File: config.mk
export PLATFORM = ihp-sg13g2
export DESIGN_NAME = audio_mixer
export DESIGN_NICKNAME = d
export VERILOG_FILES = /design/src/rtl/audio_pkg.sv /design/src/rtl/tone_channel.sv /design/src/rtl/audio_mixer.sv
export SDC_FILE = /design/constraint.sdc
export NUM_CORES = 1
export LEC_CHECK = 0
export ABC_AREA = 0
export BUFFER_PORTS_ARGS = -buffer_cell sg13g2_buf_2
export CORE_MARGIN = 24
export CORE_UTILIZATION = 33
export CTS_CLUSTER_DIAMETER = 200
export DETAILED_ROUTE_END_ITERATION = 7
export GPL_TIMING_DRIVEN = 0
export PLACE_DENSITY_LB_ADDON = 0.3
export SKIP_CTS_REPAIR_TIMING = 1
export SLEW_MARGIN = 40
export SYNTH_ARGS = -nofsm -noshare
export SYNTH_HDL_FRONTEND = slang
export SYNTH_SLANG_ARGS = --single-unit
File: constraint.sdc
create_clock -name clk -period 4.3 [get_ports clk]
set_clock_uncertainty 0.2 [all_clocks]
set_input_delay 0.43 -clock clk [delete_from_list [all_inputs] [get_ports clk]]
set_output_delay 0.43 -clock clk [all_outputs]
set_load 0.05 [all_outputs]
File: src/rtl/audio_pkg.sv
// audio_pkg: shared mixer constants, channel state type and default field widths
package audio_pkg;
    localparam int MIX_PRIORITY = 0;
    localparam int MIX_OR       = 1;
    localparam int PERIOD_W_DEF = 16;
    localparam int DUR_W_DEF    = 24;
    typedef enum logic {CH_IDLE, CH_PLAY} ch_state_e;
endpackage

File: src/rtl/tone_channel.sv
// tone_channel: one triggered square-wave tone with latched half-period and duration
module tone_channel
    import audio_pkg::*;
#(
    parameter int PERIOD_W = PERIOD_W_DEF,
    parameter int DUR_W    = DUR_W_DEF
) (
    input  logic                clk,
    input  logic                rst,
    input  logic                trigger,
    input  logic [PERIOD_W-1:0] half_period,
    input  logic [DUR_W-1:0]    duration,
    output logic                busy,
    output logic                wave
);
    ch_state_e           state_q, state_d;
    logic [PERIOD_W-1:0] hp_q, hp_d, tone_q, tone_d;
    logic [DUR_W-1:0]    rem_q, rem_d;
    logic                wave_q, wave_d;
    logic                start;

    always_comb begin
        start   = trigger && (half_period != '0) && (duration != '0);
        state_d = state_q;
        hp_d    = hp_q;
        tone_d  = tone_q;
        rem_d   = rem_q;
        wave_d  = wave_q;
        if (start) begin
            state_d = CH_PLAY;
            hp_d    = half_period;
            tone_d  = '0;
            rem_d   = duration;
            wave_d  = 1'b1;
        end else if (state_q == CH_PLAY) begin
            tone_d = (tone_q == hp_q - 1'b1) ? '0 : tone_q + 1'b1;
            wave_d = (tone_q == hp_q - 1'b1) ? ~wave_q : wave_q;
            rem_d  = rem_q - 1'b1;
            if (rem_q == DUR_W'(1)) begin
                state_d = CH_IDLE;
                tone_d  = '0;
                wave_d  = 1'b0;
            end
        end
    end

    always_ff @(posedge clk or posedge rst) begin
        if (rst) begin
            state_q <= CH_IDLE;
            hp_q    <= '0;
            tone_q  <= '0;
            rem_q   <= '0;
            wave_q  <= 1'b0;
        end else begin
            state_q <= state_d;
            hp_q    <= hp_d;
            tone_q  <= tone_d;
            rem_q   <= rem_d;
            wave_q  <= wave_d;
        end
    end

    assign busy = (state_q == CH_PLAY);
    assign wave = wave_q;
endmodule

File: src/rtl/audio_mixer.sv
// audio_mixer: NUM_CH tone channels mixed by priority or OR into a registered buzzer bit
// Optional AUDIO_MIXER_VOLUME_EN adds a PWM volume gate on the output.
module audio_mixer
    import audio_pkg::*;
#(
    parameter int NUM_CH   = 2,
    parameter int PERIOD_W = PERIOD_W_DEF,
    parameter int DUR_W    = DUR_W_DEF,
    parameter int MIX_MODE = MIX_PRIORITY,
`ifdef AUDIO_MIXER_VOLUME_EN
    parameter int VOL_W    = 4,
`endif
    localparam int CH_W    = (NUM_CH > 1) ? $clog2(NUM_CH) : 1
) (
    input  logic                       clk,
    input  logic                       rst,
    input  logic                       enable,
    input  logic [NUM_CH-1:0]          trigger,
    input  logic [NUM_CH*PERIOD_W-1:0] half_period,
    input  logic [NUM_CH*DUR_W-1:0]    duration,
`ifdef AUDIO_MIXER_VOLUME_EN
    input  logic [VOL_W-1:0]           volume,
`endif
    output logic [NUM_CH-1:0]          busy,
    output logic [CH_W-1:0]            active_ch,
    output logic                       sound
);
    logic [NUM_CH-1:0] wave;
    logic              pri_wave, mix, gate;
    logic              sound_q, sound_d;

    for (genvar i = 0; i < NUM_CH; i++) begin : g_ch
        tone_channel #(.PERIOD_W(PERIOD_W), .DUR_W(DUR_W)) u_ch (
            .clk        (clk),
            .rst        (rst),
            .trigger    (trigger[i]),
            .half_period(half_period[i*PERIOD_W +: PERIOD_W]),
            .duration   (duration[i*DUR_W +: DUR_W]),
            .busy       (busy[i]),
            .wave       (wave[i])
        );
    end

    // busy/active_ch come straight from channel state flops, so they track busy without extra lag
    always_comb begin
        active_ch = '0;
        pri_wave  = 1'b0;
        for (int i = NUM_CH - 1; i >= 0; i--) begin
            if (busy[i]) begin
                active_ch = CH_W'(i);
                pri_wave  = wave[i];
            end
        end
    end

`ifdef AUDIO_MIXER_VOLUME_EN
    logic [VOL_W-1:0] pwm_cnt_q, pwm_cnt_d;

    always_comb begin
        pwm_cnt_d = pwm_cnt_q + 1'b1;
        gate      = (&volume) | (pwm_cnt_q < volume);
    end

    always_ff @(posedge clk or posedge rst) begin
        if (rst) pwm_cnt_q <= '0;
        else     pwm_cnt_q <= pwm_cnt_d;
    end
`else
    assign gate = 1'b1;
`endif

    always_comb begin
        mix     = (MIX_MODE == MIX_OR) ? |wave : pri_wave;
        sound_d = enable & mix & gate;
    end

    always_ff @(posedge clk or posedge rst) begin
        if (rst) sound_q <= 1'b0;
        else     sound_q <= sound_d;
    end

    assign sound = sound_q;
endmodule

==> impl_results.md, run 1 <==
- Max-slew headroom: 85.8%
- Clock latency on the worst-skew pair: 0.37 ns
- Type of the worst setup path: register to register
- DRC viols: 0
- CP Cell Sequence: buf_8 > or3_1 > buf_4 > or3_1 > buf_4 > or4_1 > and3_1 > a221oi_1 > a21oi_2 > buf_8 > buf_1 > nand2_2 > buf_8 > buf_1 > o21ai_1
- CTS tree: done
- Failing checks: fanout limit
- Synth Flop Type: dfrbpq_1
- # rows: 51
- Final Setup Violations: 0
- Clk buf depth: 3
- YS warnings: 1
- Yosys top cell by area: dfrbpq_1
- Core area: 37,900 um2
- Routed via count: 6,288
- Maximum vdd drop: 5.09 mV
- Max Clk Rate: approximately 380 MHz
- CTS Root Cell: buf_8
- DR WL Metal4: 464 um
- Actual slew at the worst max-slew pin: around 0.35 ns
- Post-detailed-route count of antenna-violating nets: 0
- Gr ovfl total: 0
- Leading cell type in the layout, fill and taps excluded: dfrbpq_1
- Status: complete, but fails checks
- CP endpoint kind: register
- Vias per cell: 6.18
- Dominant cells by area after synthesis: dfrbpq_1 (45%), o21ai_1 (6.0%), xnor2_1 (5.6%)
- Crit Path Max Fanout: 8
- First-pass GRT wire length: 43,700 um
- Cell count after synthesis: 820
- Most frequent cells in the layout: dfrbpq_1 (117), buf_2 (95), buf_1 (93)
- Cell area after synthesis: 12,800 um2
- H-tree depth: 5
- Initial DRC Count: between 300 and 400
- CP required: 4.34 ns
- CP dominant cell by count: buf_8
- Die area: 60,000 um2
- # IOs: 89
- Clock Pin Slew Worst Setup and Hold Paths: 0.02 ns
- Slowest CP cell: a221oi_1
- Post-synthesis area per instance: around 16 um2
- PwrDens: 219 nW/um2
- Drt wl/cell: about 27 um
- Ratio of cells with drive above 1 in the final layout: 15.9%
- Worst path max stage delay: roughly 0.32 ns
- Vias in the first global route: 6,566
- DIE WIDTH: 245 um
- Starting Density: 33.7%
- Hold Path Class: primary input to register
- Post-Route WL: 27,800 um
- Pins over their slew limit: 0
- Lkg Pwr: 1490 nW
- Area Growth Syn to Fin: 21.3%
- Synthesized net count: 905
- Die H: 245 um
- Nets: 1,093
- Routed wl Metal3: roughly 12,000 um
- Seq cells post-synth: 117
- Number of diodes: 0
- Worst Setup Start Kind: register
- CTS sink cnt: 117
- Detailed Routing Iterations Pass 1: 4
- Number of distinct library cells after synthesis: 34
- Top delay family on crit path: buffers and inverters
- RSZ-0062 raised after global routing: no
- GRT Overall Usage: 6.17%
- Post-synthesis sequential area ratio: 44.8%
- Share of the synthesized area in the top cell type: roughly 45%
- Routability cong.: between 0.5 and 0.6
- Largest net degree at the start of global routing: 17
- Max-cap violations: 0
- Max-fanout violation count: 1
- Arr. time, crit path: around 2.7 ns
- PortBufs: roughly 90
- Routed Metal2 length: approximately 16,000 um
- Post-DP HPWL: 21,800 um
- Fin. Hold Viols: 0
- Fin crit share: roughly three fifths
- CTS buffer count: just under 50
- Initial antenna violation count: 0
- N_taps: 0
- WP buf/inv: 7
- Setup tns final: 0 ns
- Power, Total: 3.40 mW
- Post-layout min period: roughly 2.6 ns
-- synth_stat cells, drive strengths merged (21+ instances only) --
cell type / n
a21oi: 25
buf: 63
dfrbpq: 117
inv: 37
mux2: 23
nand2: 82
nand2b: 26
nand3: 25
nor2: 52
nor2b: 23
nor3: 31
nor4: 47
o21ai: 85
xnor2: 49
xor2: 21
-- where the power goes --
group	switching, mW	total [mW]	internal (mW)
logic	0.136	0.260	0.124
registers	0.0401	1.58	1.54
clock network	0.448	1.56	1.11
total	0.625	3.40	2.78
-- worst register-to-register path: stages (launching register included) --
cell and delay [ns]:
dfrbpq_1 0.18, buf_8 0.08, or3_1 0.14, buf_4 0.10, or3_1 0.15, buf_4 0.09
or4_1 0.19, and3_1 0.09, a221oi_1 0.32, a21oi_2 0.14, buf_8 0.10, buf_1 0.21
nand2_2 0.09, buf_8 0.09, buf_1 0.20, o21ai_1 0.11
-- final timing paths --
check	from	to	slack, ns	cells after the start
setup / recovery	g_ch[0].u_ch.hp_q[0]	g_ch[0].u_ch.tone_q[14]	1.69	15
hold / removal	half_period[26]	g_ch[1].u_ch.hp_q[10]	0.03	3
setup reg to reg	g_ch[0].u_ch.hp_q[0]	g_ch[0].u_ch.tone_q[14]	1.69	15
hold reg to reg	g_ch[1].u_ch.rem_q[14]	g_ch[1].u_ch.rem_q[14]	0.12	2
max in group asynchronous	rst	g_ch[0].u_ch.busy	2.99	5
min in group asynchronous	rst	g_ch[1].u_ch.tone_q[15]	0.33	3
-- final cells by class --
type | count | area, um2
Buffer | 63 | 626
Clock buffer | 49 | 1500
Clock inverter | 11 | 59.9
Fill cell | 2363 | 22400
Inverter | 37 | 201
Multi-Input combinational cell | 603 | 6240
Sequential cell | 117 | 5730
Timing Repair Buffer | 137 | 1160
-- sequential cells by signal (all words and copies together), names as in the netlist --
| name | count |
|---|---|
| g_ch.u_ch.wave | 2 |
| g_ch.u_ch.rem_q | 48 |
| g_ch.u_ch.busy | 2 |
| g_ch.u_ch.hp_q | 32 |
| g_ch.u_ch.tone_q | 32 |
| sound | 1 |
-- kinds of logic after synthesis --
kind of cell           share of synthesized area [%]
buffers and inverters                           6.46
AND/OR/NAND/NOR                                 26.3
multiplexers                                    3.26
flip-flops                                      44.8
XOR/XNOR                                        7.94
AO/OA/AOI/OAI                                   11.2
-- metal layers --
layer | GRT usage, % | part of all wire, %
Metal4 | 0.0850 | 1.7
Metal3 | 9.64 | 42
Metal5 | 0 | 0
Metal2 | 15.5 | 56
-- stage by stage --
step                hold slack [ns]  cells  area [um2]  setup slack [ns]  utilization (%)
global route               0.000917   1017       15500              1.50             40.9
detailed placement            0.106    956       13900              1.47             36.8
CTS                         0.00383   1016       15500              1.65             40.9
floorplan                    0.0826    820       12800              1.46                -
finish                       0.0274   1017       15500              1.69             40.9
global placement              0.100    908       13600             0.493             35.8
Power figures use the tool's default switching activity.
==> run 2: changes to the inputs <==
==> constraint.sdc (replaced) <==
create_clock -name clk -period 2.3 [get_ports clk]
set_clock_uncertainty 0.2 [all_clocks]
set_input_delay 0.23 -clock clk [delete_from_list [all_inputs] [get_ports clk]]
set_output_delay 0.23 -clock clk [all_outputs]
set_load 0.05 [all_outputs]
==> impl_results.md, run 2 (synthesis results as in run 1) <==
- Hold Path Class: primary input to asynchronous set/reset pin
- Arr. time, crit path: 2.24 ns (-0.41 ns)
- GRT Overall Usage: 6.11% (-0.052 points)
- Clock network power share: 45.3% (-0.5 points)
- PortBufs: 88 (unchanged)
- Initial antenna violation count: 0 (unchanged)
- Post-layout min period: 2.20 ns (-0.407 ns)
- Most frequent cells in the layout: dfrbpq_1 (117), buf_2 (97), buf_1 (92)
- Max-cap violations: 0 (unchanged)
- Post-DP HPWL: 21,700 um (-0.45%)
- Post-Route WL: 30,300 um (+9.1%)
- Gr ovfl total: 0 (unchanged)
- N_taps: 0 (unchanged)
- Clock latency on the worst-skew pair: 0.37 ns (about the same)
- Number of diodes: 0 (unchanged)
- Max Clk Rate: 454 MHz (+19%)
- Largest net degree at the start of global routing: 17 (unchanged)
- CTS tree: done
- Area Growth Syn to Fin: 32.6%
- CTS buffer count: 49 (unchanged)
- Failing checks: fanout limit
- Maximum vdd drop: 6.53 mV (+28%)
- Core area: 37,900 um2 (unchanged)
- Die area: 60,000 um2 (unchanged)
- Clock Pin Slew Worst Setup and Hold Paths: 0.02 ns (about the same)
- Fin. Hold Viols: 0 (unchanged)
- CP endpoint kind: register
- Top flop regs: g_ch.u_ch.rem_q: 48 flops, g_ch.u_ch.hp_q: 32 flops, g_ch.u_ch.tone_q: 32 flops
- PwrDens: 381 nW/um2 (+74%)
- Ratio of cells with drive above 1 in the final layout: 15.7% (-0.26 points)
- Placed cell area: 13,900 um2 (about the same)
- Lkg Pwr: 1440 nW (-3.8%)
- Routed via count: 6,808 (+8.3%)
- Fin crit share: 95.7% (+35 points)
- Filler Cell Count: 2,243 (-5.1%)
- # placed instances: 956 (unchanged)
- Fin Hold WS: 0.0824 ns (+0.0550 ns)
- First-pass GRT wire length: 43,600 um (-0.35%)
- FF-to-FF path depth: 16 (+1)
- # IOs: 89 (unchanged)
- DIE WIDTH: 245 um (unchanged)
- CTS sink cnt: 117 (unchanged)
- Finished Layout Cells: 1,104 (+8.6%)
- Final Setup Violations: 0 (unchanged)
- H-tree depth: 5 (unchanged)
- Leading cell type in the layout, fill and taps excluded: dfrbpq_1
- Actual slew at the worst max-slew pin: 0.334 ns (-0.0211 ns)
- Fin area: 17,000 um2 (+9.3%)
- Initial DRC Count: 439 (+37%)
- Crit Path Max Fanout: 8 (unchanged)
- Reg power frac: 45.7% (-0.8 points)
- # rows: 51 (unchanged)
- Switch share: 18.6% (+0.23 points)
- Switching Power: 1.20 mW (+93%)
- Comb pwr share: 9.0% (+1.4 points)
- Pins over their slew limit: 0 (unchanged)
- Starting Density: 33.7% (unchanged)
- Int Pwr: 5.27 mW (+90%)
- Drt wl/cell: 27.5 um (+0.52%)
- Max FFs per register: 48 (unchanged)
- Clk buf depth: 3 (unchanged)
- Type of the worst setup path: register to register
- Vias per cell: 6.17 (-0.26%)
- DRC viols: 0 (unchanged)
- CP required: 2.34 ns (-2.00 ns)
- Max-fanout violation count: 1 (unchanged)
- Nets: 1,180 (+8.0%)
- Status: complete, but fails checks
- Die H: 245 um (unchanged)
- CTS Root Cell: buf_8
- Vias in the first global route: 6,566 (unchanged)
- Final core area utilization: 44.7% (+3.8 points)
- Routability cong.: 0.497 (-0.64%)
- Detailed Routing Iterations Pass 1: 4 (unchanged)
- Worst Setup Start Kind: register
- Post-detailed-route count of antenna-violating nets: 0 (unchanged)
- Max-slew headroom: 86.7% (+0.84 points)
- Largest reg by FF count: g_ch.u_ch.rem_q
run 2: critical path, cell delays in order (launching register included):
cell and delay, ns:
dfrbpq_1 0.18, buf_8 0.08, or3_1 0.14, buf_4 0.10, or3_1 0.15, buf_4 0.09
or4_1 0.20, and3_1 0.09, a221oi_1 0.12, buf_2 0.14, a21oi_2 0.07, buf_8 0.08
buf_4 0.11, buf_16 0.09, buf_4 0.09, a22oi_1 0.08, o21ai_1 0.07
run 2: area by class of cell:
class / instances / area [um2] / share of cell area, %
inverters: 37 / 203 / 1.20
repair buffers: 224 / 2580 / 15.2
plain buffers: 63 / 626 / 3.69
multi-input cells: 603 / 6270 / 36.9
clock inverters: 11 / 59.9 / 0.353
flip-flops and latches: 117 / 5730 / 33.8
clock buffers: 49 / 1500 / 8.86
run 2: power by group through the flow:
stage / Clock [mW] / Combinational (mW) / Sequential [mW]
floorplan: 0 / 0.325 / 2.96
global placement: 0 / 0.458 / 2.99
detailed placement: 0 / 0.483 / 2.98
CTS: 2.95 / 0.487 / 2.96
global route: 3.06 / 0.640 / 2.97
finish: 2.93 / 0.583 / 2.96
run 2: layer usage:
| layer | share of wire, % | wire, um | track usage (%) | vias up |
|---|---|---|---|---|
| Metal1 | - | - | - | 3512 |
| Metal2 | 56 | 17000 | 15.5 | 3119 |
| Metal3 | 41 | 12400 | 9.58 | 177 |
| Metal4 | 3.0 | 896 | 0 | 0 |
| Metal5 | 0 | 0 | 0 | - |
run 2: stage by stage:
stage / TNS, ns / power, mW / setup slack, ns
6_report: 0 / 6.47 / 0.0987
5_1_grt: -0.0992 / 6.67 / -0.0283
4_1_cts: -7.45 / 6.39 / -0.396
3_5_place_dp: -8.05 / 3.46 / -0.350
3_3_place_gp: 0 / 3.44 / 0.00366
2_1_floorplan: 0 / 3.29 / 0.372
run 2: path summary, 6_finish.rpt:
check                                             from                      end  slack, ns
worst max-delay path              g_ch[0].u_ch.hp_q[0]  g_ch[0].u_ch.tone_q[13]        0.1
worst min-delay path                               rst  g_ch[1].u_ch.tone_q[15]       0.08
worst max register to register    g_ch[0].u_ch.hp_q[0]  g_ch[0].u_ch.tone_q[13]        0.1
worst min register to register  g_ch[1].u_ch.rem_q[14]   g_ch[1].u_ch.rem_q[14]       0.11
max in group asynchronous                          rst   g_ch[1].u_ch.rem_q[14]       1.10
min in group clk                g_ch[1].u_ch.rem_q[14]   g_ch[1].u_ch.rem_q[14]       0.11
==> run 3: changes to the inputs <==
--- a/config.mk
+++ b/config.mk
@@ -17,4 +17,5 @@
 export SLEW_MARGIN = 40
 export SYNTH_ARGS = -nofsm -noshare
 export SYNTH_HDL_FRONTEND = slang
+export SYNTH_HIERARCHICAL = 1
 export SYNTH_SLANG_ARGS = --single-unit
==> constraint.sdc (replaced) <==
create_clock -name clk -period 2.3 [get_ports clk]
set_clock_uncertainty 0.2 [all_clocks]
set_input_delay 0.23 -clock clk [delete_from_list [all_inputs] [get_ports clk]]
set_output_delay 0.23 -clock clk [all_outputs]
set_load 0.02 [all_outputs]
==> impl_results.md, run 3 <==
- Status: complete, but fails checks
- Failing checks: fanout limit
- CP required: 2.34 ns (about the same)
- Post-layout min period: 2.11 ns (-0.0936 ns)
- Worst Setup SP: g_ch[1].u_ch/hp_q[1]
- Max-cap violations: 0 (unchanged)
- H-tree depth: 5 (unchanged)
- CTS tree: done
- CTS buffer count: 49 (unchanged)
- Leading cell type in the layout, fill and taps excluded: dfrbpq_1
- First-pass GRT wire length: 41,600 um (-4.5%)
- Post-Route WL: 28,200 um (-7.1%)
- Drt wl/cell: 27.6 um (+0.36%)
- Share of the synthesized area in the top cell type: 46.6% (+1.8 points)
- Clk buf depth: 3 (unchanged)
- Die area: 58,100 um2 (-3.1%)
- PwrDens: 392 nW/um2 (+2.9%)
- Cell count after synthesis: 749 (-8.7%)
- DIE WIDTH: 241 um (-1.6%)
- Crit Path Max Fanout: 8 (unchanged)
- Fin. Hold Viols: 0 (unchanged)
- Die H: 241 um (-1.6%)
- Type of the worst setup path: register to register
- Fin area: 16,400 um2 (-3.7%)
- Lkg Pwr: 1370 nW (-4.5%)
- Nets: 1,098 (-6.9%)
- CTS Root Cell: buf_8
- Worst Setup EP: g_ch[1].u_ch/tone_q[6]
- FF-to-FF path depth: 11 (-5)
- Number of distinct library cells after synthesis: 32 (-5.9%)
- Largest net degree at the start of global routing: 17 (unchanged)
- Max-slew headroom: 85.3% (-1.4 points)
- Actual slew at the worst max-slew pin: 0.370 ns (+0.0359 ns)
- Seq cells post-synth: 117 (unchanged)
- Post-synthesis sequential area ratio: 46.6% (+1.8 points)
- Post-DP HPWL: 21,100 um (-2.6%)
- RSZ-0062 raised after global routing: no
- Max FFs per register: 48 (unchanged)
- Ratio of cells with drive above 1 in the final layout: 15.9% (+0.18 points)
- Synthesized net count: 834 (-7.8%)
- Post-synth top cells: dfrbpq_1 (117), o21ai_1 (76), xnor2_1 (74)
- Largest family of logic cells by synthesized area: simple AND/OR/NAND/NOR gates
- GRT Overall Usage: 6.25% (+0.13 points)
- YS warnings: 5 (+4)
- Simple-gate portion of the synthesized area: 25.9% (-0.41 points)
- Routed via count: 6,176 (-9.3%)
- PortBufs: 88 (unchanged)
- Max-fanout violation count: 1 (unchanged)
- Top flop regs: g_ch.u_ch/rem_q: 48 flops, g_ch.u_ch/hp_q: 32 flops, g_ch.u_ch/tone_q: 32 flops
- RR Endpoint: g_ch[1].u_ch/tone_q[6]
- Most frequent cell after synthesis: dfrbpq_1
- Clock latency on the worst-skew pair: 0.37 ns (about the same)
- Initial DRC Count: 306 (-30%)
- Core area: 36,500 um2 (-3.9%)
- Final Setup Violations: 0 (unchanged)
- Most frequent cells in the layout: dfrbpq_1 (117), buf_2 (90), dlygate4sd3_1 (82)
- Largest reg by FF count: g_ch.u_ch/rem_q
- Hold_sp: g_ch[0].u_ch/rem_q[11]
- DR WL Metal4: 433 um (-52%)
- Post-synthesis area per instance: 16.4 um2 (+5.2%)
- Number of diodes: 0 (unchanged)
- # IOs: 89 (unchanged)
- Clock Pin Slew Worst Setup and Hold Paths: 0.02 ns (about the same)
- Reg2reg start: g_ch[1].u_ch/hp_q[1]
- Yosys top cell by area: dfrbpq_1
- Detailed Routing Iterations Pass 1: 4 (unchanged)
- Reg2reg setup slack: 0.19 ns (+0.09 ns)
- CTS sink cnt: 117 (unchanged)
- Worst Setup Start Kind: register
- Arr. time, crit path: 2.15 ns (-0.09 ns)
- CP endpoint kind: register
- Starting Density: 33.7% (about the same)
- Routed wl Metal3: 12,200 um (-1.5%)
- Area Growth Syn to Fin: 32.9%
- Cell area after synthesis: 12,300 um2 (-3.9%)
- Routability cong.: 0.544 (+9.4%)
- Post-detailed-route count of antenna-violating nets: 0 (unchanged)
- Routed Metal2 length: 15,500 um (-8.8%)
- DRC viols: 0 (unchanged)
- Gr ovfl total: 0 (unchanged)
- Vias per cell: 6.04 (-2.0%)
- Pins over their slew limit: 0 (unchanged)
- Max Clk Rate: 474 MHz (+4.4%)
- N_taps: 0 (unchanged)
- Initial antenna violation count: 0 (unchanged)
- Placed cell area: 13,400 um2 (-4.0%)
- Setup tns final: 0 ns (unchanged)
- Multiplexer area fraction after synthesis: 4.42% (+1.2 points)
- Dominant cells by area after synthesis: dfrbpq_1 (47%), xnor2_1 (8.7%), o21ai_1 (5.6%)
- Maximum vdd drop: 4.33 mV (-34%)
- Fin crit share: 91.6% (-4.1 points)
- Vias in the first global route: 6,222 (-5.2%)
- Filler Cell Count: 2,165 (-3.5%)
- Hold Path Class: register to register
- Post-synthesis xor/xnor area fraction: 10.9% (+2.9 points)
- Synth Flop Type: dfrbpq_1
- # rows: 50 (-2.0%)
- Post-synthesis compound-gate area fraction: 8.69% (-2.5 points)
==> run 3: cell types whose count changed after synthesis, moves of 8 or more <==
cell	delta
buf_1	-27
nand3_1	-13
nor3_1	+19
nor4_1	-16
xnor2_1	+25
a21oi_1	-10
nand2b_1	-10
o21ai_1	-9
a22oi_1	-13
nand2_1	-8
==> run 3: stage by stage <==
| step | std cells | worst slack (ns) | hold slack, ns | utilization (%) | total power, mW |
|---|---|---|---|---|---|
| after CTS | 938 | 0.0139 | -0.221 | 41.0 | 6.35 |
| after global routing | 1022 | 0.0415 | 0.132 | 44.8 | 6.61 |
| after floorplan | 749 | 0.472 | 0.0809 | - | 3.28 |
| after global placement | 837 | 0.116 | 0.0973 | 35.9 | 3.44 |
| final | 1022 | 0.192 | 0.110 | 44.8 | 6.42 |
| after detailed placement | 878 | 0.0690 | 0.105 | 36.7 | 3.45 |
==> run 3: worst min-delay path by stage <==
| stage | to | cells past startpoint |
|---|---|---|
| after floorplan | g_ch[0].u_ch/rem_q[11] | 2 |
| after global placement | g_ch[0].u_ch/rem_q[11] | 2 |
| after detailed placement | g_ch[0].u_ch/rem_q[11] | 2 |
| after CTS | sound | 3 |
| after global routing | g_ch[0].u_ch/rem_q[11] | 2 |
| final | g_ch[0].u_ch/rem_q[11] | 2 |
==> run 3: routing by layer <==
metal	global-route usage, %	vias up	part of all wire [%]
Metal3	10.1	76	43
Metal4	0.0971	0	1.5
Metal1	-	3246	-
Metal5	0	-	0
Metal2	15.3	2854	55
==> run 3: where the power goes <==
part / internal (mW) / switching (mW)
sequential: 2.89 / 0.0985
combinational: 0.294 / 0.247
clock: 2.07 / 0.815
total: 5.26 / 1.16
==> run 3: final cells by class <==
class / instances / area [um2] / share of cell area, %
clock inverters: 11 / 59.9 / 0.366
inverters: 38 / 207 / 1.26
clock buffers: 49 / 1500 / 9.20
repair buffers: 213 / 2460 / 15.0
multi-input cells: 570 / 6170 / 37.7
plain buffers: 24 / 225 / 1.38
flip-flops and latches: 117 / 5730 / 35.1
==> run 3: kinds of logic after synthesis <==
group	after synthesis
XOR/XNOR	92
flip-flops	117
multiplexers	30
AND/OR/NAND/NOR	339
buffers and inverters	62
AO/OA/AOI/OAI	109
==> run 3: critical path: stages, from the launching register on <==
cell,delay (ns)
dfrbpq_1,0.22
or3_1,0.16
buf_1,0.14
nor4_2,0.21
mux2_1,0.15
a22oi_1,0.12
nor3_1,0.18
a21o_1,0.15
buf_2,0.12
buf_8,0.10
buf_1,0.17
nor2_1,0.08
